This run uses the ASAP7 PDK with modified .lib files. The gates' delay, capacitance and power values were changed, so the results differ from those of the original ASAP7. The other PDK files (.lef, .gds, wire RC) are unchanged.

===== src/rtl/data_memory_hs.sv =====
// data_memory_hs: single-port word memory behind a req/ready, rvalid handshake with WAIT_CYCLES wait states.
// Defining DMEM_MISALIGN_CHK_EN flags misaligned accesses on err_o and suppresses their effect.
module data_memory_hs #(
   parameter int DATA_W      = 32,
   parameter int DEPTH       = 32,
   parameter int ADDR_W      = 32,
   parameter int WAIT_CYCLES = 0
) (
   input  logic                clk_i,
   input  logic                rst_n_i,
   input  logic                req_i,
   input  logic                we_i,
   input  logic [DATA_W/8-1:0] be_i,
   input  logic [ADDR_W-1:0]   addr_i,
   input  logic [DATA_W-1:0]   wdata_i,
   output logic                ready_o,
   output logic                rvalid_o,
   output logic [DATA_W-1:0]   rdata_o,
   output logic                err_o
);
   localparam int NB    = DATA_W / 8;
   localparam int OFF_W = $clog2(NB);
   localparam int IDX_W = $clog2(DEPTH);
   localparam bit DIRECT = (WAIT_CYCLES == 0);

   localparam logic [1:0] S_IDLE = 2'd0;
   localparam logic [1:0] S_WAIT = 2'd1;
   localparam logic [1:0] S_RESP = 2'd2;

   logic [1:0]        r_state;
   logic [3:0]        r_wcnt;
   logic              r_err;
   logic              r_we;
   logic              r_mis;
   logic [NB-1:0]     r_be;
   logic [IDX_W-1:0]  r_idx;
   logic [DATA_W-1:0] r_wdata;
   logic [DATA_W-1:0] r_mem [DEPTH];

   logic              w_accept;
   logic              w_enter_resp;
   logic              w_mis_i;
   logic [IDX_W-1:0]  w_idx_i;
   logic              w_op_we;
   logic              w_op_mis;
   logic [NB-1:0]     w_op_be;
   logic [IDX_W-1:0]  w_op_idx;
   logic [DATA_W-1:0] w_op_wdata;
   logic              w_unused_addr;

   assign ready_o  = (r_state != S_WAIT);
   assign rvalid_o = (r_state == S_RESP);
   assign err_o    = rvalid_o & r_err;

   // Gated by reset so a request held during reset cannot touch the array.
   assign w_accept = rst_n_i & req_i & ready_o;
   assign w_idx_i  = IDX_W'(addr_i >> OFF_W);

`ifdef DMEM_MISALIGN_CHK_EN
   assign w_mis_i = |(addr_i & ADDR_W'(NB - 1));
`else
   assign w_mis_i = 1'b0;
`endif
   assign w_unused_addr = ^addr_i;

   // With no wait states the access completes on its acceptance edge, so live inputs are used.
   assign w_op_we      = DIRECT ? we_i    : r_we;
   assign w_op_mis     = DIRECT ? w_mis_i : r_mis;
   assign w_op_be      = DIRECT ? be_i    : r_be;
   assign w_op_idx     = DIRECT ? w_idx_i : r_idx;
   assign w_op_wdata   = DIRECT ? wdata_i : r_wdata;
   assign w_enter_resp = DIRECT ? w_accept : ((r_state == S_WAIT) && (r_wcnt == '0));

   always_ff @(posedge clk_i or negedge rst_n_i) begin
      if (!rst_n_i) begin
         r_state <= S_IDLE;
         r_wcnt  <= '0;
         r_err   <= 1'b0;
         rdata_o <= '0;
      end else begin
         if (w_accept) begin
            if (DIRECT) begin
               r_state <= S_RESP;
            end else begin
               r_state <= S_WAIT;
               r_wcnt  <= 4'(WAIT_CYCLES - 1);
            end
         end else if (r_state == S_WAIT) begin
            if (r_wcnt == '0) r_state <= S_RESP;
            else              r_wcnt  <= r_wcnt - 4'd1;
         end else begin
            r_state <= S_IDLE;
         end
         if (w_enter_resp) begin
            r_err <= w_op_mis;
            if (!w_op_we && !w_op_mis) rdata_o <= r_mem[w_op_idx];
         end
      end
   end

   always_ff @(posedge clk_i) begin
      if (w_accept) begin
         r_we    <= we_i;
         r_mis   <= w_mis_i;
         r_be    <= be_i;
         r_idx   <= w_idx_i;
         r_wdata <= wdata_i;
      end
   end

   always_ff @(posedge clk_i) begin
      if (w_enter_resp && w_op_we && !w_op_mis) begin
         for (int unsigned b = 0; b < NB; b++) begin
            if (w_op_be[b]) r_mem[w_op_idx][8*b +: 8] <= w_op_wdata[8*b +: 8];
         end
      end
   end
endmodule


===== config.mk =====
export PLATFORM = asap7
export DESIGN_NAME = data_memory_hs
export DESIGN_NICKNAME = d
export VERILOG_FILES = /design/src/rtl/data_memory_hs.sv
export SDC_FILE = /design/constraint.sdc
export NUM_CORES = 1
export LEC_CHECK = 0
export BUFFER_PORTS_ARGS = -buffer_cell BUFx4_ASAP7_75t_R
export CAP_MARGIN = 15
export CORE_ASPECT_RATIO = 1.25
export CORE_UTILIZATION = 50
export CORNER = WC
export DETAILED_ROUTE_END_ITERATION = 8
export GPL_ROUTABILITY_DRIVEN = 1
export PLACE_DENSITY = 0.66
export SYNTH_ARGS = -nofsm -noshare
export SYNTH_HDL_FRONTEND = slang
export SYNTH_SLANG_ARGS = --single-unit
export WC_NLDM_LIB_FILES = /design/modified/asap7sc7p5t_AO_RVT_SS_nldm_211120.lib /design/modified/asap7sc7p5t_INVBUF_RVT_SS_nldm_220122.lib /design/modified/asap7sc7p5t_OA_RVT_SS_nldm_211120.lib /design/modified/asap7sc7p5t_SIMPLE_RVT_SS_nldm_211120.lib /design/modified/asap7sc7p5t_SEQ_RVT_SS_nldm_220123.lib

===== constraint.sdc =====
# times in ps, capacitances in fF
create_clock -name clk_i -period 960 [get_ports clk_i]
set_clock_uncertainty 20 [all_clocks]
set_input_delay 48 -clock clk_i [delete_from_list [all_inputs] [get_ports clk_i]]
set_output_delay 48 -clock clk_i [all_outputs]
set_load 1 [all_outputs]

===== asap7_excerpts/config.mk =====
# Some lines of asap7/config.mk
# The design's config.mk overrides what is set with ?=.
export DONT_USE_CELLS          = *x1p*_ASAP7* *xp*_ASAP7*
export DONT_USE_CELLS          += SDF* ICG*
export MIN_ROUTING_LAYER       ?= M2
export MIN_CLK_ROUTING_LAYER   ?= M4
export MAX_ROUTING_LAYER       ?= M7

===== asap7_excerpts/tech.lef =====
# Some lines of asap7/lef/asap7_tech_1x_201209.lef
LAYER M1
  TYPE ROUTING ;
  DIRECTION VERTICAL ;
  PITCH 0.036 ;
  WIDTH 0.018 ;
END M1
LAYER M2
  TYPE ROUTING ;
  DIRECTION HORIZONTAL ;
  WIDTH 0.018 ;
  PITCH 0.045 0.036 ;
END M2
LAYER M3
  TYPE ROUTING ;
  DIRECTION VERTICAL ;
  PITCH 0.036 ;
  WIDTH 0.018 ;
END M3
LAYER M4
  TYPE ROUTING ;
  DIRECTION HORIZONTAL ;
  PITCH 0.048 ;
  WIDTH 0.024 ;
END M4
LAYER M5
  TYPE ROUTING ;
  DIRECTION VERTICAL ;
  PITCH 0.048 ;
  WIDTH 0.024 ;
END M5
LAYER M6
  TYPE ROUTING ;
  DIRECTION HORIZONTAL ;
  PITCH 0.064 ;
  WIDTH 0.032 ;
END M6
LAYER M7
  TYPE ROUTING ;
  DIRECTION VERTICAL ;
  PITCH 0.064 ;
  WIDTH 0.032 ;
  TYPE ROUTING ;
  DIRECTION VERTICAL ;
END M7
# Some lines of asap7/lef/asap7sc7p5t_28_R_1x_220121a.lef
SITE asap7sc7p5t
  CLASS CORE ;
  SIZE 0.054 BY 0.270 ;
END asap7sc7p5t

===== asap7_excerpts/setRC.tcl =====
# Some lines of asap7/setRC.tcl
# kohm/um and fF/um, for estimates until the routed wires are extracted.
set_layer_rc -layer M2 -resistance 4.62311E-02 -capacitance 1.84542E-01
set_layer_rc -layer M3 -resistance 3.63251E-02 -capacitance 1.53955E-01
set_layer_rc -layer M4 -resistance 2.03083E-02 -capacitance 1.89434E-01
set_layer_rc -layer M5 -resistance 1.93005E-02 -capacitance 1.71593E-01
set_layer_rc -layer M6 -resistance 1.18619E-02 -capacitance 1.76146E-01
set_layer_rc -layer M7 -resistance 1.25311E-02 -capacitance 1.47030E-01
set_wire_rc -signal -resistance 3.23151E-02 -capacitance 1.73323E-01
set_wire_rc -clock -resistance 5.13971E-02 -capacitance 1.44549E-01

===== asap7_excerpts/modified/cells.lib =====
/* modified .lib: these are not the original PDK's values */
/* Excerpt of the modified library that the flow read. Cells: for some kinds of gate, the type with
   the most total area after synthesis (run 1). It also covers part of the worst setup path after
   layout (run 1). Some of that path's arcs have their delay table, with only the index points near
   the path's slews and loads. Where several tables fit an arc's edges, the slowest sets its delay;
   tables that set no delay on this path are left out. The other tables are samples, cut to their
   first index points. Units and nominal conditions, the same in each file, are given once. Other
   cells, attributes and tables are omitted. */
/* /design/modified/asap7sc7p5t_AO_RVT_SS_nldm_211120.lib (modified) */
library (asap7sc7p5t_AO_RVT_SS_nldm_211120) {
  delay_model : table_lookup;
  capacitive_load_unit (1,ff);
  leakage_power_unit : "1pW";
  time_unit : "1ps";
  voltage_unit : "1V";
  nom_voltage : 0.63;
  lu_table_template (delay_template_7x7_x1) {
    variable_1 : input_net_transition;
    variable_2 : total_output_net_capacitance;
  }
  power_lut_template (power_template_7x7_x1) {
    variable_1 : input_transition_time;
    variable_2 : total_output_net_capacitance;
  }
  cell (AO21x1_ASAP7_75t_R) {
    area : 0.08748;
    leakage_power () {
      value : 1404.1;
    }
    pin (Y) {
      direction : output;
      function : "(A1 * A2) + (B)";
      max_capacitance : 46.08;
      internal_power () {
        related_pin : "B";
        when : "(!A1 * !A2)";
        rise_power (power_template_7x7_x1) {
          index_1 ("5, 10");
          index_2 ("0.72, 1.44, 2.88");
          values ( \
            "0.0644026, 0.0665153, 0.0681299", \
            "0.062537, 0.0647315, 0.0664987" \
          );
        }
      }
    }
    pin (A1) {
      direction : input;
      capacitance : 0.586537;
    }
    pin (A2) {
      direction : input;
      capacitance : 0.602207;
    }
    pin (B) {
      direction : input;
      capacitance : 0.603221;
    }
  }
  cell (AO222x2_ASAP7_75t_R) {
    area : 0.17496;
    pin (Y) {
      direction : output;
      function : "(A1 * A2) + (B1 * B2) + (C1 * C2)";
      max_capacitance : 92.16;
      timing () {
        related_pin : "C2";
        timing_sense : positive_unate;
        timing_type : combinational;
        when : "(A1 * !A2 * B1 * !B2 * C1)";
        cell_fall (delay_template_7x7_x1) {
          index_1 ("20, 40, 80");
          index_2 ("1.44, 2.88");
          values ( \
            "53.7316, 59.4145", \
            "57.9648, 63.6424", \
            "67.6159, 73.3058" \
          );
        }
      }
    }
    pin (A1) {
      direction : input;
      capacitance : 0.576695;
    }
    pin (A2) {
      direction : input;
      capacitance : 0.542688;
    }
    pin (B1) {
      direction : input;
      capacitance : 0.573193;
    }
    pin (B2) {
      direction : input;
      capacitance : 0.524676;
    }
    pin (C1) {
      direction : input;
      capacitance : 0.62409;
    }
    pin (C2) {
      direction : input;
      capacitance : 0.574649;
    }
  }
}
/* /design/modified/asap7sc7p5t_INVBUF_RVT_SS_nldm_220122.lib (modified) */
library (asap7sc7p5t_INVBUF_RVT_SS_nldm_211120) {
  lu_table_template (delay_template_7x7_x1) {
    variable_1 : input_net_transition;
    variable_2 : total_output_net_capacitance;
  }
  cell (BUFx12_ASAP7_75t_R) {
    area : 0.23328;
    pin (Y) {
      direction : output;
      function : "A";
      max_capacitance : 368.64;
      timing () {
        related_pin : "A";
        timing_sense : positive_unate;
        timing_type : combinational;
        cell_fall (delay_template_7x7_x1) {
          index_1 ("5, 10");
          index_2 ("46.08, 92.16");
          values ( \
            "42.6842, 57.6246", \
            "43.9487, 58.886" \
          );
        }
      }
    }
    pin (A) {
      direction : input;
      capacitance : 1.22189;
    }
  }
  cell (BUFx2_ASAP7_75t_R) {
    area : 0.0729;
    leakage_power () {
      value : 1037.25;
    }
    pin (Y) {
      direction : output;
      function : "A";
      max_capacitance : 92.16;
    }
    pin (A) {
      direction : input;
      capacitance : 0.552085;
    }
  }
  cell (BUFx6f_ASAP7_75t_R) {
    area : 0.1458;
    pin (Y) {
      direction : output;
      function : "A";
      max_capacitance : 184.32;
      timing () {
        related_pin : "A";
        timing_sense : positive_unate;
        timing_type : combinational;
        cell_rise (delay_template_7x7_x1) {
          index_1 ("160, 320");
          index_2 ("23.04, 46.08, 92.16");
          values ( \
            "58.568, 77.0436, 113.733", \
            "72.4479, 90.7743, 127.415" \
          );
        }
      }
    }
    pin (A) {
      direction : input;
      capacitance : 1.21997;
    }
  }
  cell (INVx11_ASAP7_75t_R) {
    area : 0.18954;
    pin (Y) {
      direction : output;
      function : "!A";
      max_capacitance : 368.64;
      timing () {
        related_pin : "A";
        timing_sense : negative_unate;
        timing_type : combinational;
        cell_rise (delay_template_7x7_x1) {
          index_1 ("160, 320");
          index_2 ("92.16, 184.32, 368.64");
          values ( \
            "93.8584, 138.794, 226.492", \
            "126.788, 184.413, 272.63" \
          );
        }
      }
    }
    pin (A) {
      direction : input;
      capacitance : 6.68564;
    }
  }
  cell (INVx1_ASAP7_75t_R) {
    area : 0.04374;
    leakage_power () {
      value : 678.872;
    }
    pin (Y) {
      direction : output;
      function : "!A";
      max_capacitance : 46.08;
    }
    pin (A) {
      direction : input;
      capacitance : 0.659793;
    }
  }
}
/* /design/modified/asap7sc7p5t_OA_RVT_SS_nldm_211120.lib (modified) */
library (asap7sc7p5t_OA_RVT_SS_nldm_211120) {
  lu_table_template (delay_template_7x7_x1) {
    variable_1 : input_net_transition;
    variable_2 : total_output_net_capacitance;
  }
  cell (OA21x2_ASAP7_75t_R) {
    area : 0.10206;
    leakage_power () {
      value : 2545.59;
    }
    pin (Y) {
      direction : output;
      function : "(A1 * B) + (A2 * B)";
      max_capacitance : 92.16;
    }
    pin (A1) {
      direction : input;
      capacitance : 0.595086;
    }
    pin (A2) {
      direction : input;
      capacitance : 0.629792;
    }
    pin (B) {
      direction : input;
      capacitance : 0.616665;
    }
  }
  cell (OA31x2_ASAP7_75t_R) {
    area : 0.2187;
    pin (Y) {
      direction : output;
      function : "(A1 * B1) + (A2 * B1) + (A3 * B1)";
      max_capacitance : 92.16;
      timing () {
        related_pin : "A3";
        timing_sense : positive_unate;
        timing_type : combinational;
        cell_fall (delay_template_7x7_x1) {
          index_1 ("40, 80");
          index_2 ("1.44, 2.88");
          values ( \
            "51.8324, 57.974", \
            "60.9036, 67.3423" \
          );
        }
      }
    }
    pin (A1) {
      direction : input;
      capacitance : 0.952534;
    }
    pin (A2) {
      direction : input;
      capacitance : 0.957474;
    }
    pin (A3) {
      direction : input;
      capacitance : 1.16474;
    }
    pin (B1) {
      direction : input;
      capacitance : 0.540743;
    }
  }
  cell (OAI21x1_ASAP7_75t_R) {
    area : 0.11664;
    pin (Y) {
      direction : output;
      function : "(!A1 * !A2) + (!B)";
      max_capacitance : 46.08;
      timing () {
        related_pin : "A2";
        timing_sense : negative_unate;
        timing_type : combinational;
        cell_fall (delay_template_7x7_x1) {
          index_1 ("80, 160, 320");
          index_2 ("0.72, 1.44, 2.88");
          values ( \
            "28.0832, 33.7898, 43.4973", \
            "36.8002, 44.6051, 57.5381", \
            "48.3696, 59.0203, 76.8343" \
          );
        }
      }
    }
    pin (A1) {
      direction : input;
      capacitance : 1.19276;
    }
    pin (A2) {
      direction : input;
      capacitance : 1.01427;
    }
    pin (B) {
      direction : input;
      capacitance : 1.35437;
    }
  }
}
/* /design/modified/asap7sc7p5t_SIMPLE_RVT_SS_nldm_211120.lib (modified) */
library (asap7sc7p5t_SIMPLE_RVT_SS_nldm_211120) {
  lu_table_template (delay_template_7x7_x1) {
    variable_1 : input_net_transition;
    variable_2 : total_output_net_capacitance;
  }
  power_lut_template (power_template_7x7_x1) {
    variable_1 : input_transition_time;
    variable_2 : total_output_net_capacitance;
  }
  cell (AND3x1_ASAP7_75t_R) {
    area : 0.08748;
    leakage_power () {
      value : 1537.96;
    }
    pin (Y) {
      direction : output;
      function : "(A * B * C)";
      max_capacitance : 46.08;
      timing () {
        related_pin : "A";
        timing_sense : positive_unate;
        timing_type : combinational;
        cell_rise (delay_template_7x7_x1) {
          index_1 ("5, 10");
          index_2 ("0.72, 1.44, 2.88");
          values ( \
            "25.2431, 29.8352, 37.8018", \
            "26.196, 30.761, 38.7504" \
          );
        }
      }
    }
    pin (A) {
      direction : input;
      capacitance : 0.466368;
    }
    pin (B) {
      direction : input;
      capacitance : 0.434463;
    }
    pin (C) {
      direction : input;
      capacitance : 0.433792;
    }
  }
  cell (NAND2x1_ASAP7_75t_R) {
    area : 0.08748;
    leakage_power () {
      value : 897.512;
    }
    pin (Y) {
      direction : output;
      function : "(!A) + (!B)";
      max_capacitance : 46.08;
      timing () {
        related_pin : "A";
        timing_sense : negative_unate;
        timing_type : combinational;
        cell_rise (delay_template_7x7_x1) {
          index_1 ("5, 10");
          index_2 ("0.72, 1.44");
          values ( \
            "12.9827, 17.0994", \
            "14.4088, 18.5608" \
          );
        }
      }
      internal_power () {
        related_pin : "B";
        rise_power (power_template_7x7_x1) {
          index_1 ("5, 10");
          index_2 ("0.72, 1.44, 2.88");
          values ( \
            "0.122319, 0.126145, 0.128928", \
            "0.117295, 0.122086, 0.125404" \
          );
        }
      }
    }
    pin (A) {
      direction : input;
      capacitance : 0.721421;
    }
    pin (B) {
      direction : input;
      capacitance : 0.721066;
    }
  }
  cell (NOR2x1_ASAP7_75t_R) {
    area : 0.08748;
    leakage_power () {
      value : 784.467;
    }
    pin (Y) {
      direction : output;
      function : "(!A * !B)";
      max_capacitance : 46.08;
      timing () {
        related_pin : "A";
        timing_sense : negative_unate;
        timing_type : combinational;
        cell_rise (delay_template_7x7_x1) {
          index_1 ("5, 10");
          index_2 ("0.72, 1.44");
          values ( \
            "11.7135, 15.6196", \
            "13.0845, 17.0196" \
          );
        }
      }
    }
    pin (A) {
      direction : input;
      capacitance : 0.770968;
    }
    pin (B) {
      direction : input;
      capacitance : 0.783636;
    }
  }
  cell (OR2x2_ASAP7_75t_R) {
    area : 0.08748;
    leakage_power () {
      value : 1481.14;
    }
    pin (Y) {
      direction : output;
      function : "(A) + (B)";
      max_capacitance : 92.16;
    }
    pin (A) {
      direction : input;
      capacitance : 0.402079;
    }
    pin (B) {
      direction : input;
      capacitance : 0.413798;
    }
  }
  cell (OR5x1_ASAP7_75t_R) {
    area : 0.11664;
    pin (Y) {
      direction : output;
      function : "(A) + (B) + (C) + (D) + (E)";
      max_capacitance : 46.08;
      timing () {
        related_pin : "E";
        timing_sense : positive_unate;
        timing_type : combinational;
        cell_fall (delay_template_7x7_x1) {
          index_1 ("20, 40");
          index_2 ("0.72, 1.44, 2.88");
          values ( \
            "86.2447, 94.5298, 107.606", \
            "89.8521, 98.1329, 111.244" \
          );
        }
      }
    }
    pin (A) {
      direction : input;
      capacitance : 0.410599;
    }
    pin (B) {
      direction : input;
      capacitance : 0.369528;
    }
    pin (C) {
      direction : input;
      capacitance : 0.368215;
    }
    pin (D) {
      direction : input;
      capacitance : 0.369303;
    }
    pin (E) {
      direction : input;
      capacitance : 0.400919;
    }
  }
  cell (TIEHIx1_ASAP7_75t_R) {
    area : 0.04374;
    leakage_power () {
      value : 1.18495;
    }
    pin (H) {
      direction : output;
      function : "1";
    }
  }
}
/* /design/modified/asap7sc7p5t_SEQ_RVT_SS_nldm_220123.lib (modified) */
library (asap7sc7p5t_SEQ_RVT_SS_nldm_220123) {
  lu_table_template (delay_template_7x7) {
    variable_1 : input_net_transition;
    variable_2 : total_output_net_capacitance;
  }
  power_lut_template (passive_power_template_7x1) {
    variable_1 : input_transition_time;
  }
  cell (DFFHQNx1_ASAP7_75t_R) {
    area : 0.2916;
    leakage_power () {
      value : 3116.76;
    }
    pin (QN) {
      direction : output;
      function : "IQN";
      max_capacitance : 46.08;
      timing () {
        related_pin : "CLK";
        timing_sense : non_unate;
        timing_type : rising_edge;
        cell_rise (delay_template_7x7) {
          index_1 ("5, 10");
          index_2 ("0.72, 1.44");
          values ( \
            "50.9812, 56.6357", \
            "52.3184, 57.969" \
          );
        }
      }
    }
    pin (CLK) {
      direction : input;
      capacitance : 0.433239;
      internal_power () {
        when : "(!D * !QN)";
        fall_power (passive_power_template_7x1) {
          index_1 ("5, 10");
          values ( \
            "0.324937, 0.323423" \
          );
        }
      }
    }
    pin (D) {
      direction : input;
      capacitance : 0.508984;
    }
    ff (IQN,IQNN) {
      clocked_on : "CLK";
      next_state : "!D";
    }
  }
}

Results with the modified .lib:
Word level (Yosys, flattened, before mapping)
Memories as Yosys holds them, arrays and structs flattened. A register that Yosys moved wholly into a read port is not among the register bits.
Index checks and enable logic that the tools add are counted.
{"block": "word_totals", "mem_count": 1, "elab_cells": 33, "input_bits": 72, "mem_bits_rw": 1024, "register_bits": 6, "output_inout_bits": 35}
{"memory": "r_mem", "words": 32, "word_bits": 32, "rd": 1, "rd_ports_with_merged_regs": 1, "wr": 1, "line": "38", "source": "logic [DATA_W-1:0] r_mem [DEPTH];"}
{"block": "classes", "n_addsub": 1, "reduce_logical": 5, "n_eq_ne": 4, "bitwise_logic": 5, "n_mux": 15}
{"cell": "1-bit two-way mux", "n": 12}
{"cell": "2-bit two-way mux", "n": 3}
{"cell": "4-bit logical NOT", "n": 1}
{"cell": "4-bit by 1-bit subtractor with 4-bit output (second input constant)", "n": 1}
{"cell": "3-bit by 2-bit inequality test with 1-bit output (second input constant)", "n": 1}
{"cell": "1-bit NOT", "n": 3}
{"cell": "3-bit AND reduction", "n": 1}
{"cell": "1-bit AND", "n": 2}
{"cell": "2-bit by 1-bit equality test with 1-bit output (second input constant)", "n": 1}
{"cell": "2-bit equality test (second input constant)", "n": 1}
{"cell": "2-bit by 1-bit inequality test with 1-bit output (second input constant)", "n": 1}
{"cell": "2-bit AND reduction", "n": 1}
{"cell": "1-bit logical AND", "n": 1}
{"cell": "1-bit logical NOT", "n": 1}

Longest topological paths before layout
Gate-level depths: netlist (run 1).
{"block": "depth", "depth_word": 5, "depth_mapped": 11, "depth_no_buf": 5}

Worst setup path after synthesis (run 1)
OpenSTA, ideal clock, no wires.
{"block": "synth_timing", "path_type": "input to register", "from": "input port addr_i[3]", "to": "memory r_mem[4][15]", "arrival_ps": 353.7, "path_slack_ps": 565.1, "stages": 9, "n_path_buf": 6, "required_time_ps": 918.7, "setup_ps": 21.3, "path_cell_list": "BUFx6f -> BUFx3 -> BUFx2 -> BUFx2 -> OR4x1 -> BUFx2 -> BUFx2 -> NAND2x1 -> OA21x2"}
{"item": "from (decl)", "line": "14", "source": "input logic [ADDR_W-1:0] addr_i,"}
{"item": "to (decl)", "line": "38"}
No word-level cell before the write port.

Use of the excerpt's cells after synthesis (run 1)
{"cell_type": "DFFHQNx1", "n": 1024, "total_area_um2": 298.598}
{"cell_type": "AO21x1", "n": 833, "total_area_um2": 72.871}
{"cell_type": "NAND2x1", "n": 822, "total_area_um2": 71.909}
{"cell_type": "NOR2x1", "n": 622, "total_area_um2": 54.413}
{"cell_type": "OA21x2", "n": 406, "total_area_um2": 41.436}
{"cell_type": "BUFx2", "n": 430, "total_area_um2": 31.347}
{"cell_type": "AND3x1", "n": 185, "total_area_um2": 16.184}
{"cell_type": "INVx1", "n": 349, "total_area_um2": 15.265}
{"cell_type": "OAI21x1", "n": 95, "total_area_um2": 11.081}
{"cell_type": "OR2x2", "n": 95, "total_area_um2": 8.311}
{"cell_type": "OA31x2", "n": 34, "total_area_um2": 7.436}
{"cell_type": "OR5x1", "n": 26, "total_area_um2": 3.033}
{"cell_type": "AO222x2", "n": 14, "total_area_um2": 2.449}
{"cell_type": "BUFx6f", "n": 4, "total_area_um2": 0.583}
{"cell_type": "TIEHIx1", "n": 1, "total_area_um2": 0.044}
{"cell_type": "types not in the excerpt (17)", "n": 594, "total_area_um2": 74.912}
{"cell_type": "total", "n": 5534, "total_area_um2": 709.871}

Slew, load and delay along the final worst setup path (run 1)
With extracted wires. A load is pins plus wire; the timer also models wire resistance, so a delay can differ from the table's value at that load.
{"block": "layout_path_start", "path_type": "input to register", "input_arrival_ps": 48.0}
{"cell_type": "BUFx12", "pins": "A to Y", "edges": "fall to fall", "wire_delay_in_ps": 0.1, "input_transition_ps": 0.3, "load_fF": 86.73, "cell_delay_ps": 38.1, "out_arrival_ps": 86.2}
{"cell_type": "INVx11", "pins": "A to Y", "edges": "fall to rise", "wire_delay_in_ps": 60.4, "input_transition_ps": 199.9, "load_fF": 129.03, "cell_delay_ps": 106.4, "out_arrival_ps": 253.1}
{"cell_type": "BUFx6f", "pins": "A to Y", "edges": "rise to rise", "wire_delay_in_ps": 4.2, "input_transition_ps": 193.2, "load_fF": 80.16, "cell_delay_ps": 85.9, "out_arrival_ps": 343.2}
{"cell_type": "OAI21x1", "pins": "A2 to Y", "edges": "rise to fall", "wire_delay_in_ps": 42.4, "input_transition_ps": 207.2, "load_fF": 1.20, "cell_delay_ps": 45.9, "out_arrival_ps": 431.5}
{"cell_type": "AO222x2", "pins": "C2 to Y", "edges": "fall to fall", "wire_delay_in_ps": 0.2, "input_transition_ps": 54.6, "load_fF": 1.37, "cell_delay_ps": 61.2, "out_arrival_ps": 492.9}
{"cell_type": "OR5x1", "pins": "E to Y", "edges": "fall to fall", "wire_delay_in_ps": 0.2, "input_transition_ps": 22.1, "load_fF": 1.42, "cell_delay_ps": 94.6, "out_arrival_ps": 587.7}
{"cell_type": "OA31x2", "pins": "A3 to Y", "edges": "fall to fall", "wire_delay_in_ps": 0.2, "input_transition_ps": 40.3, "load_fF": 0.67, "cell_delay_ps": 48.6, "out_arrival_ps": 636.5}
{"block": "layout_capture", "arrival_ps": 636.6, "required_time_ps": 1039.1, "path_slack_ps": 402.6}

Results with the modified .lib:
==> results of run 1 <==
metal layers:
layer  routed length [um]  track usage (%)  vias to the layer above  share of wire (%)
M1                      -                -                    18095                  -
M2                   6790             31.7                    27292                 38
M3                   8800             27.5                     2817                 49
M4                   1920             2.87                      174                 11
M5                    271             1.53                        4                1.5
M6                      2                0                        0              0.011
M7                      0                0                        -                  0
path summary, 6_finish.rpt:
kind / from / to / slack (ps) / cells after the start
setup / recovery: addr_i[3] / rdata_o[21] / 403 / 7
hold reg to reg: r_mem[13][19] / r_mem[13][19] / 54 / 2
min in group asynchronous: rst_n_i / rdata_o[2] / 22 / 3
hold / removal: wdata_i[5] / r_mem[20][5] / 12 / 4
max in group asynchronous: rst_n_i / rdata_o[21] / 841 / 3
setup reg to reg: r_mem[23][28] / rdata_o[28] / 581 / 5
power by group through the flow:
stage / Combinational, W / Sequential [W] / Clock, W
2_1_floorplan: 0.000233 / 0.000896 / 0
3_3_place_gp: 0.000276 / 0.000899 / 0
3_5_place_dp: 0.000277 / 0.000900 / 0
4_1_cts: 0.000288 / 0.000881 / 0.000599
5_1_grt: 0.000304 / 0.000883 / 0.000627
6_report: 0.000289 / 0.000879 / 0.000598
flip-flops by register name, summed over array words and instances (netlist names):
signal,cells
rdata_o,32
r_state,1
r_mem,1024
through the flow:
stage | hold slack, ps | instance area, um2 | setup WS (ps)
after CTS | 3.49 | 727 | 455
after global routing | 2.72 | 727 | 394
final | 12.3 | 727 | 403
after floorplan | 7.10 | 711 | 565
after global placement | 53.3 | 698 | 335
after detailed placement | 53.2 | 698 | 335
Yosys cell counts, types with 95 or more instances:
| library cell | number |
|---|---|
| AND2x2 | 99 |
| AND3x1 | 185 |
| AO21x1 | 833 |
| BUFx2 | 430 |
| DFFHQNx1 | 1024 |
| INVx1 | 349 |
| NAND2x1 | 822 |
| NOR2x1 | 622 |
| OA211x2 | 291 |
| OA21x2 | 406 |
| OAI21x1 | 95 |
| OR2x2 | 95 |
worst max-delay path: stages:
cell and delay (ps):
BUFx12 38, INVx11 106, BUFx6f 86, OAI21x1 46, AO222x2 61, OR5x1 95
OA31x2 49
cell families (layout without fill, tap and decap cells):
kind of cell	after synthesis	count (layout)	share of synthesized area [%]
flops	1057	1057	43.8
simple gates	1883	1883	23.4
buf+inv	826	659	7.21
other cells	2	35	0.0123
compound gates	1766	1766	25.6
area by class of cell:
cell class | count | area, um2
timing repair buffer | 211 | 18.6
tie | 35 | 1.53
clock inverter | 17 | 2.00
inverter | 351 | 15.6
fill | 7146 | 681
sequential | 1057 | 311
tap | 388 | 11.3
multi-input combinational | 3649 | 348
clock buffer | 80 | 19.7
what timing repair did:
action,in CTS,in global routing
endpoints found under the setup margin,0,0
setup buffers,0,0
endpoints found under the hold margin,1052,0
hold buffers,98,0
==> results.ini, run 1 <==
[clocking]
cts_tree=done
ctsResizeCount=0
numCtsBuffers=52
clk_pin_slew_worst_paths_ps=18
cts.sinks=1057
clockRootBuffer=BUFx8
clk_path_buf_depth=3
ctsHtreeMaxLevel=2
clk_latency_ps=119

[sta]
max_slew_margin_pct=-11.9
timing.fmax_ghz=1.79
fin_crit_sh_pct=58.1
tns_ps=0
grt_setup_unrepaired=false
worst_pin_slew_ps=358
slew_viol_final=58
period_needed_ps=557
hold_violations=0
finalSetupViolations=0

[routing]
detail_route.wl_per_cell_um=3.07
route.detailed.drc=0
wl_um=17800
drt-initial-drc-count=1167
dr.pass1.iters=6
ant_nets=0
viasPerCell=8.36
vias=48382

[logic_synthesis]
ys_seq_elements=1057
synth_top_cell_area_share_pct=42.1
synthCells=5534
async_flop_share_pct=3.12
ys.flop_type=DFFHQNx1
synth_top_cell_by_area=DFFHQNx1
yosys_warnings=1
syn_area_per_cell_um2=0.128
yosysUniqueCellTypes=32
synth_top_cells_by_area=DFFHQNx1 42%, AO21x1 10%, NAND2x1 10%
syn_area_um2=710
ys_seq_area_share_pct=43.8

[power]
switchingPower_w=0.000555
power.total_w=0.00177
cellPowerDensity_nw_per_um2=2430
p_int_w=0.00120
power.leakage_nw=7770
pwr-share-comb_pct=16.4
power_frac_clock_pct=33.8
ir_drop_mv=1.41
p_sw_share_pct=31.4
power.share.sequential_pct=49.8

[die]
num_io_pins=107
row_count=155
die_w_um=35.7
core_area_um2=1410
dieArea_um2=1580
initial_core_util_pct=50.4
dieHeight_um=44.1

[grt]
grt_pass1_vias=40412
grt_pass1_wl_um=25300
grt_max_degree=138
grt_use_total_pct=13.1
overflow=0

[cells_and_area]
mostFrequentLayoutCells=1024 x DFFHQNx1, 833 x AO21x1, 822 x NAND2x1, 622 x NOR2x1, 406 x OA21x2
drive_above_1_share_pct=23.9
syn_to_final_growth_pct=2.47
fin_util_pct=51.7
final_cells=5788
nets=5429
layout_commonest_cell=DFFHQNx1
antenna_cells=0

[worst_setup_path]
critPathMaxFanout=110
worstSetupStartpointType=input pin
cp.arrival_ps=637
cp-end-kind=flop
path_class=in -> reg
required_ps=1039

[outcome]
status=finished, violations left
violations=max-slew violations

[place]
place_hpwl_um=9930
portBuffers=77
gp_congestion=0.574
dp_cells=5593

[worst_hold_path]
hp-class=in -> reg

[flow_run]
cap_violations=0

Power figures use the tool's default switching activity.
==> inputs of run 2 (changes only) <==
--- a/config.mk
+++ b/config.mk
@@ -12,7 +12,7 @@
 export CORNER = WC
 export DETAILED_ROUTE_END_ITERATION = 8
 export GPL_ROUTABILITY_DRIVEN = 1
-export PLACE_DENSITY = 0.66
+export PLACE_DENSITY = 0.69
 export SYNTH_ARGS = -nofsm -noshare
 export SYNTH_HDL_FRONTEND = slang
 export SYNTH_SLANG_ARGS = --single-unit
==> constraint.sdc (replaced) <==
# times in ps, capacitances in fF
create_clock -name clk_i -period 475 [get_ports clk_i]
set_clock_uncertainty 20 [all_clocks]
set_input_delay 23.75 -clock clk_i [delete_from_list [all_inputs] [get_ports clk_i]]
set_output_delay 23.75 -clock clk_i [all_outputs]
set_load 1 [all_outputs]
Results with the modified .lib:
==> run 2 against run 1 <==
Compared with the run above:
- the run now ends clean
- sequential share of layout area shrank 0.56 points
- global-route usage shrank 0.82 points
- sequential cell count is the same
- die area is the same
- worst setup slack lost 300 ps
- wire length shrank 7.4%
- largest cell class unchanged
- largest power group unchanged
- hold slack gained 1.8 ps
- critical path depth grew 4
- total power grew 100%
- critical endpoint is now r_mem[2][17]
- clock power grew 99%
- design area grew 1.3%
==> results.ini, run 2 (synthesis gave the netlist of run 1 again) <==
[worst_setup_path]
crit_slowest_cell=AND3x1
rrSetupSlack_ps=110  ; -470 ps
critPathMaxFanout=12  ; -89%
required_ps=542  ; -497 ps
r2r_start=r_mem[22][28]
critPathMostFrequentCell=BUFx2
slowest_delay_ps=71  ; -35 ps
worstSetupStartpointType=input pin
ff2ff_path_depth=5  ; unchanged
r2r_end=rdata_o[28]
crit_end=r_mem[2][17]
critPathLaunch=rst_n_i
cp-end-kind=flop
critical-path-top-delay-family=simple AND/OR/NAND/NOR gates
path_class=in -> reg
cp.arrival_ps=440  ; -196 ps
cp.depth=11  ; +4
path_cells=BUFx2 > BUFx2 > BUFx2 > BUFx2 > BUFx4 > AND4x1 > AND3x1 > BUFx2 > NAND2x1 > NAND2x1 > OA21x2
path_buf_inv=6  ; +3

[power]
cellPowerDensity_nw_per_um2=4810  ; +98%
power.leakage_nw=7920  ; +1.9%
power.total_w=0.00354  ; +100%
ir_drop_mv=2.72  ; +93%

[sta]
timing.hold.ws_ps=14.0  ; +1.80 ps
tns_ps=0  ; unchanged
timing.fmax_ghz=2.68
max_slew_margin_pct=29.8  ; +42 points
finalSetupViolations=0  ; unchanged
fin_crit_sh_pct=78.6
grt_setup_unrepaired=false
hold_violations=0  ; unchanged
period_needed_ps=373
worst_pin_slew_ps=225  ; -133 ps
slew_viol_final=0  ; -100%

[place]
portBuffers=77  ; unchanged
gp_congestion=0.582  ; +1.4%
place_area_um2=711  ; +1.8%
place_hpwl_um=10700  ; +8.2%

[cells_and_area]
antenna_cells=0  ; unchanged
drive_above_1_share_pct=25.3  ; +1.3 points
layout_commonest_cell=DFFHQNx1
multiInputGateArea_um2=348  ; unchanged
largest_reg_flops=1024  ; unchanged
reg_top3=r_mem (1024), rdata_o (32), r_state (1)
nets=5526  ; +1.8%
register_area_um2=311  ; unchanged
largest_register=r_mem
final_cell_area_um2=737  ; +1.3%
syn_to_final_growth_pct=3.82
mostFrequentLayoutCells=1024 x DFFHQNx1, 833 x AO21x1, 822 x NAND2x1, 622 x NOR2x1, 406 x OA21x2
fill_cells=7155  ; +0.13%

[routing]
wl_m2_um=6380  ; -6.0%
route.detailed.drc=0  ; unchanged
routed.top_layer=M5
drt-initial-drc-count=1194  ; +2.3%
wl_um=16500  ; -7.4%
dr.pass1.iters=4  ; -2
wl_m4_um=1630  ; -15%
ant_nets=0  ; unchanged
detail_route.wl_per_cell_um=2.80  ; -8.9%
vias=47986  ; -0.82%
wl_m3_um=8190  ; -6.9%
viasPerCell=8.16  ; -2.4%

[die]
die_w_um=35.7  ; unchanged
dieArea_um2=1580  ; unchanged
dieHeight_um=44.1  ; unchanged
core_area_um2=1410  ; unchanged
num_io_pins=107  ; unchanged
row_count=155  ; unchanged
initial_core_util_pct=50.4  ; unchanged

[clocking]
clockRootBuffer=BUFx8
ctsHtreeMaxLevel=2  ; unchanged
clk_path_buf_depth=3  ; unchanged
cts_tree=done
clk_pin_slew_worst_paths_ps=18  ; about the same
numCtsBuffers=51  ; -1.9%
clk_latency_ps=113  ; -7 ps
cts.sinks=1057  ; unchanged

[flow_run]
cap_violations=0  ; unchanged

[outcome]
status=complete, no violations

[grt]
grt_max_degree=65  ; -53%
grt_use_total_pct=12.3  ; -0.82 points
overflow=0  ; unchanged
grt_pass1_vias=41757  ; +3.3%
grt_pass1_wl_um=24400  ; -3.5%

[worst_hold_path]
hp-class=in -> reg

## run 2: changes by cell type in the layout (fill, tap and decap cells not counted), moves of 3 or more
cell / delta
BUFx3: +22
BUFx2: +22
INVx2: +3
BUFx10: +3
BUFx6f: +37
INVx3: +10
## run 2: worst min-delay path by stage
stage / cells after the start / slack [ps] / to / from
after floorplan: 0 / -17 / r_state[1] / rst_n_i
after global placement: 1 / 20 / rdata_o[12] / rst_n_i
after detailed placement: 1 / 20 / rdata_o[12] / rst_n_i
after CTS: 3 / 4 / r_state[1] / req_i
after global routing: 4 / 7 / r_mem[22][9] / wdata_i[9]
final: 4 / 14 / r_mem[28][15] / wdata_i[15]
## run 2: layout make-up
class	instances	area share (%)
tie	35	0.208
sequential	1057	42.2
clock inverter	25	0.229
clock buffer	69	2.58
inverter	351	2.11
timing repair buffer	309	3.97
multi-input combinational	3649	47.2
tap	388	1.54
## run 2: worst register-to-register path: cells and delay by family (launching register included)
family | cells | stage delay, ps
simple gates | 2 | 112
compound gates | 3 | 160
flops | 1 | 62
## run 2: where the power goes
| group | internal, W | switching (W) | leakage, nW |
|---|---|---|---|
| clock | 0.000483 | 0.000707 | 247 |
| combinational | 0.000267 | 0.000307 | 4310 |
| sequential | 0.00168 | 0.0000936 | 3360 |
| total | 0.00243 | 0.00111 | 7920 |
## run 2: repair_timing
item	in CTS	in global routing
gates resized for setup	0	0
endpoints found under the setup margin	0	0
endpoints found under the hold margin	1062	0
setup buffers	0	0
hold buffers	73	0
## run 2: per-layer routing
metal | up-vias | track usage, %
M1 | 18287 | -
M2 | 26936 | 29.9
M3 | 2605 | 25.9
M4 | 158 | 2.22
M5 | 0 | 1.56
M6 | 0 | 0
M7 | - | 0
## run 2: through the flow
stage,setup slack [ps],utilization [%],std cells
CTS,108,52.3,5883
floorplan,104,-,5567
global route,102,52.3,5883
detailed placement,29.3,50.5,5716
global placement,35.4,50.5,5716
finish,102,52.3,5883
==> inputs of run 3 (changes only) <==
--- a/config.mk
+++ b/config.mk
@@ -5,6 +5,7 @@
 export SDC_FILE = /design/constraint.sdc
 export NUM_CORES = 1
 export LEC_CHECK = 0
+export ABC_AREA = 1
 export BUFFER_PORTS_ARGS = -buffer_cell BUFx4_ASAP7_75t_R
 export CAP_MARGIN = 15
 export CORE_ASPECT_RATIO = 1.25
==> constraint.sdc (replaced) <==
# times in ps, capacitances in fF
create_clock -name clk_i -period 330 [get_ports clk_i]
set_clock_uncertainty 20 [all_clocks]
set_input_delay 16.5 -clock clk_i [delete_from_list [all_inputs] [get_ports clk_i]]
set_output_delay 16.5 -clock clk_i [all_outputs]
set_load 1 [all_outputs]
Results with the modified .lib:
==> run 3 against run 2 <==
Compared with the run above:
- the run now ends with negative setup slack unresolved
- design area is 9.5% higher
- sequential cell count unchanged
- clock power rose by 71%
- critical endpoint is now r_mem[17][21]
==> results.ini, run 3 <==
[outcome]
status=finished, violations left
violations=negative setup slack

[logic_synthesis]
ys.flop_type=DFFHQNx1
yosys_warnings=1  ; unchanged
yosysMostFrequentCell=NOR2x1
syn_area_um2=771  ; +8.6%
ys_seq_area_share_pct=40.4  ; -3.5 points
synth_top_cells_by_area=DFFHQNx1 39%, NOR2x1 18%, AO21x1 12%
async_flop_share_pct=3.12  ; unchanged
synth_top_cell_by_area=DFFHQNx1
syn_area_per_cell_um2=0.130  ; +1.2%
yosysUniqueCellTypes=27  ; -16%
synth_top_cell_area_share_pct=38.7  ; -3.3 points
synthCells=5938  ; +7.3%
ys_seq_elements=1057  ; unchanged
yosys-top-cells-count=1568 x NOR2x1, 1034 x AO21x1, 1024 x DFFHQNx1, 547 x INVx1, 384 x NOR3x1

[sta]
finalSetupViolations=2  ; +2
worst_pin_slew_ps=206  ; -18.5 ps
slew_viol_final=0  ; unchanged
fin_ws_ps=-0.626  ; -102 ps
grt_setup_unrepaired=true
max_slew_margin_pct=35.5  ; +5.8 points
timing.fmax_ghz=3.02
hold_violations=0  ; unchanged
period_needed_ps=331
fin_crit_sh_pct=100

[clocking]
cts.sinks=1057  ; unchanged
clk_pin_slew_worst_paths_ps=20  ; +2 ps
numCtsBuffers=52  ; +2.0%
cts_tree=done
clk_path_buf_depth=3  ; unchanged
ctsHtreeMaxLevel=2  ; unchanged
clockRootBuffer=BUFx16f
clk_latency_ps=96  ; -17 ps

[die]
core_area_um2=1530  ; +8.9%
num_io_pins=107  ; unchanged
dieHeight_um=45.9  ; +4.0%
row_count=162  ; +4.5%
dieArea_um2=1700  ; +8.2%
initial_core_util_pct=50.3  ; -0.13 points
die_w_um=37.1  ; +4.0%

[cells_and_area]
fill_cells=7623  ; +6.5%
mostFrequentLayoutCells=1568 x NOR2x1, 1034 x AO21x1, 1024 x DFFHQNx1, 546 x INVx1, 384 x NOR3x1
largest_reg_flops=1024  ; unchanged
syn_to_final_growth_pct=4.70
drive_above_1_share_pct=10.4  ; -15 points
layout_commonest_cell=NOR2x1
largest_register=r_mem
final_cells=6363  ; +8.2%
nets=5986  ; +8.3%
fin_util_pct=52.7  ; +0.31 points
reg_top3=r_mem (1024), rdata_o (32), r_state (1)
final_cell_area_um2=807  ; +9.5%
antenna_cells=0  ; unchanged

[power]
power.share.sequential_pct=46.3  ; -3.8 points
p_int_w=0.00390  ; +61%
switchingPower_w=0.00182  ; +64%
ir_drop_mv=4.25  ; +56%
pwr-share-comb_pct=18.0  ; +1.7 points
p_sw_share_pct=31.8  ; +0.54 points
power.leakage_nw=7670  ; -3.1%
cellPowerDensity_nw_per_um2=7090  ; +48%
power_frac_clock_pct=35.7  ; +2.1 points

[grt]
overflow=0  ; unchanged
grt_use_total_pct=10.9  ; -1.4 points
grt_pass1_wl_um=23800  ; -2.6%
grt_max_degree=82  ; +26%
grt_pass1_vias=42787  ; +2.5%

[routing]
detail_route.wl_per_cell_um=2.47  ; -12%
wl_um=15700  ; -4.6%
route.detailed.drc=0  ; unchanged
ant_nets=0  ; unchanged
drt-initial-drc-count=980  ; -18%
dr.pass1.iters=4  ; unchanged
viasPerCell=7.42  ; -9.0%
vias=47234  ; -1.6%

[place]
place_area_um2=771  ; +8.4%
place_hpwl_um=9960  ; -7.2%
gp_congestion=0.566  ; -2.7%
dp_cells=6185  ; +8.2%
portBuffers=77  ; unchanged

[worst_setup_path]
required_ps=394  ; -148 ps
critPathMostFrequentCell=BUFx2
critical-path-top-delay-family=buffers and inverters
worstSetupStartpointType=input pin
slowest_delay_ps=48  ; -23 ps
cp-end-kind=flop
path_buf_inv=8  ; +2
path_class=in -> reg
cp.arrival_ps=394  ; -46 ps
crit_slowest_cell=AND3x4
critPathMaxFanout=16  ; +4
path_cells=BUFx2 > BUFx2 > BUFx2 > BUFx4 > BUFx2 > BUFx2 > AND2x4 > BUFx3 > AND3x4 > AND3x1 > BUFx3 > NOR2x1 > AO21x2

[worst_hold_path]
hp-class=in -> reg

[flow_run]
cap_violations=0  ; unchanged

run 3: changes by cell type after synthesis, moves of 233 or more:
cell,change
NOR3x1,+384
NAND2x1,-725
AOI21x1,+233
OA211x2,-291
OA21x2,-406
NOR2x1,+946
AOI22x1,+256
run 3: cell type report:
type                       instances  area, um2  share of cell area (%)
clock buffer                      74       26.0                    3.22
clock inverter                    23       2.17                   0.269
inverter                         560       25.0                    3.10
multi-input combinational       3752        381                    47.1
sequential                      1057        311                    38.5
tap                              406       11.8                    1.47
tie                               35       1.53                   0.190
timing repair buffer             456       48.9                    6.06
run 3: final timing paths:
kind	start	end	slack, ps	depth (start not counted)
max	rst_n_i	r_mem[17][21]	-0.6	13
min	addr_i[6]	rdata_o[25]	12	6
max reg2reg	r_mem[30][30]	rdata_o[30]	72	7
min reg2reg	rdata_o[24]	rdata_o[24]	57	3
max in group asynchronous	rst_n_i	rdata_o[14]	180	7
min in group asynchronous	rst_n_i	r_state[1]	15	6
run 3: cell families (layout without fill, tap and decap cells):
logic type      count (synthesis)  after routing  share of synthesized area, %
compound gates               1552           1552                          20.5
simple gates                 2199           2200                          28.8
buf+inv                      1128           1113                          10.4
flops                        1057           1057                          40.4
other cells                     2             35                        0.0113
run 3: worst register-to-register path, stage by stage, from the launching register on:
cell and delay (ps):
DFFHQNx1 65, NOR3x1 21, NOR2x1 17, AOI21x1 20, NOR2x1 20, NAND2x1 30, NOR2x1 23, AOI21x1 15
run 3: per-stage QoR:
stage / total power, W / setup WS (ps) / TNS [ps] / hold slack, ps
after CTS: 0.00575 / 3.02 / 0 / 0.938
after detailed placement: 0.00372 / -2.47 / -8.17 / 7.35
final: 0.00572 / -0.626 / -1.18 / 11.7
after global routing: 0.00590 / -0.743 / -1.83 / 8.77
after floorplan: 0.00354 / 59.5 / 0 / -24.4
after global placement: 0.00371 / 2.62 / 0 / 7.23
run 3: timing repair:
item | 4_1_cts | 5_1_grt
resized for setup | 0 | 67
setup endpoints to repair | 0 | 492
setup buffers | 0 | 3
hold buffers | 77 | 0
endpoints found under the hold margin | 1058 | 0
run 3: layer usage:
metal / vias to the layer above / wire, um / GRT usage, %
M6: 0 / 0 / 0
M4: 139 / 1200 / 1.50
M7: - / 0 / 0
M3: 1939 / 8070 / 23.7
M2: 26187 / 6230 / 26.0
M1: 18969 / - / -
M5: 0 / 217 / 1.24
run 3: power by group through the flow:
stage | Clock, W | Sequential, W | Combinational, W
6_report | 0.00204 | 0.00265 | 0.00103
5_1_grt | 0.00215 | 0.00266 | 0.00109
4_1_cts | 0.00206 | 0.00266 | 0.00103
3_5_place_dp | 0 | 0.00271 | 0.00102
3_3_place_gp | 0 | 0.00271 | 0.00101
2_1_floorplan | 0 | 0.00269 | 0.000853
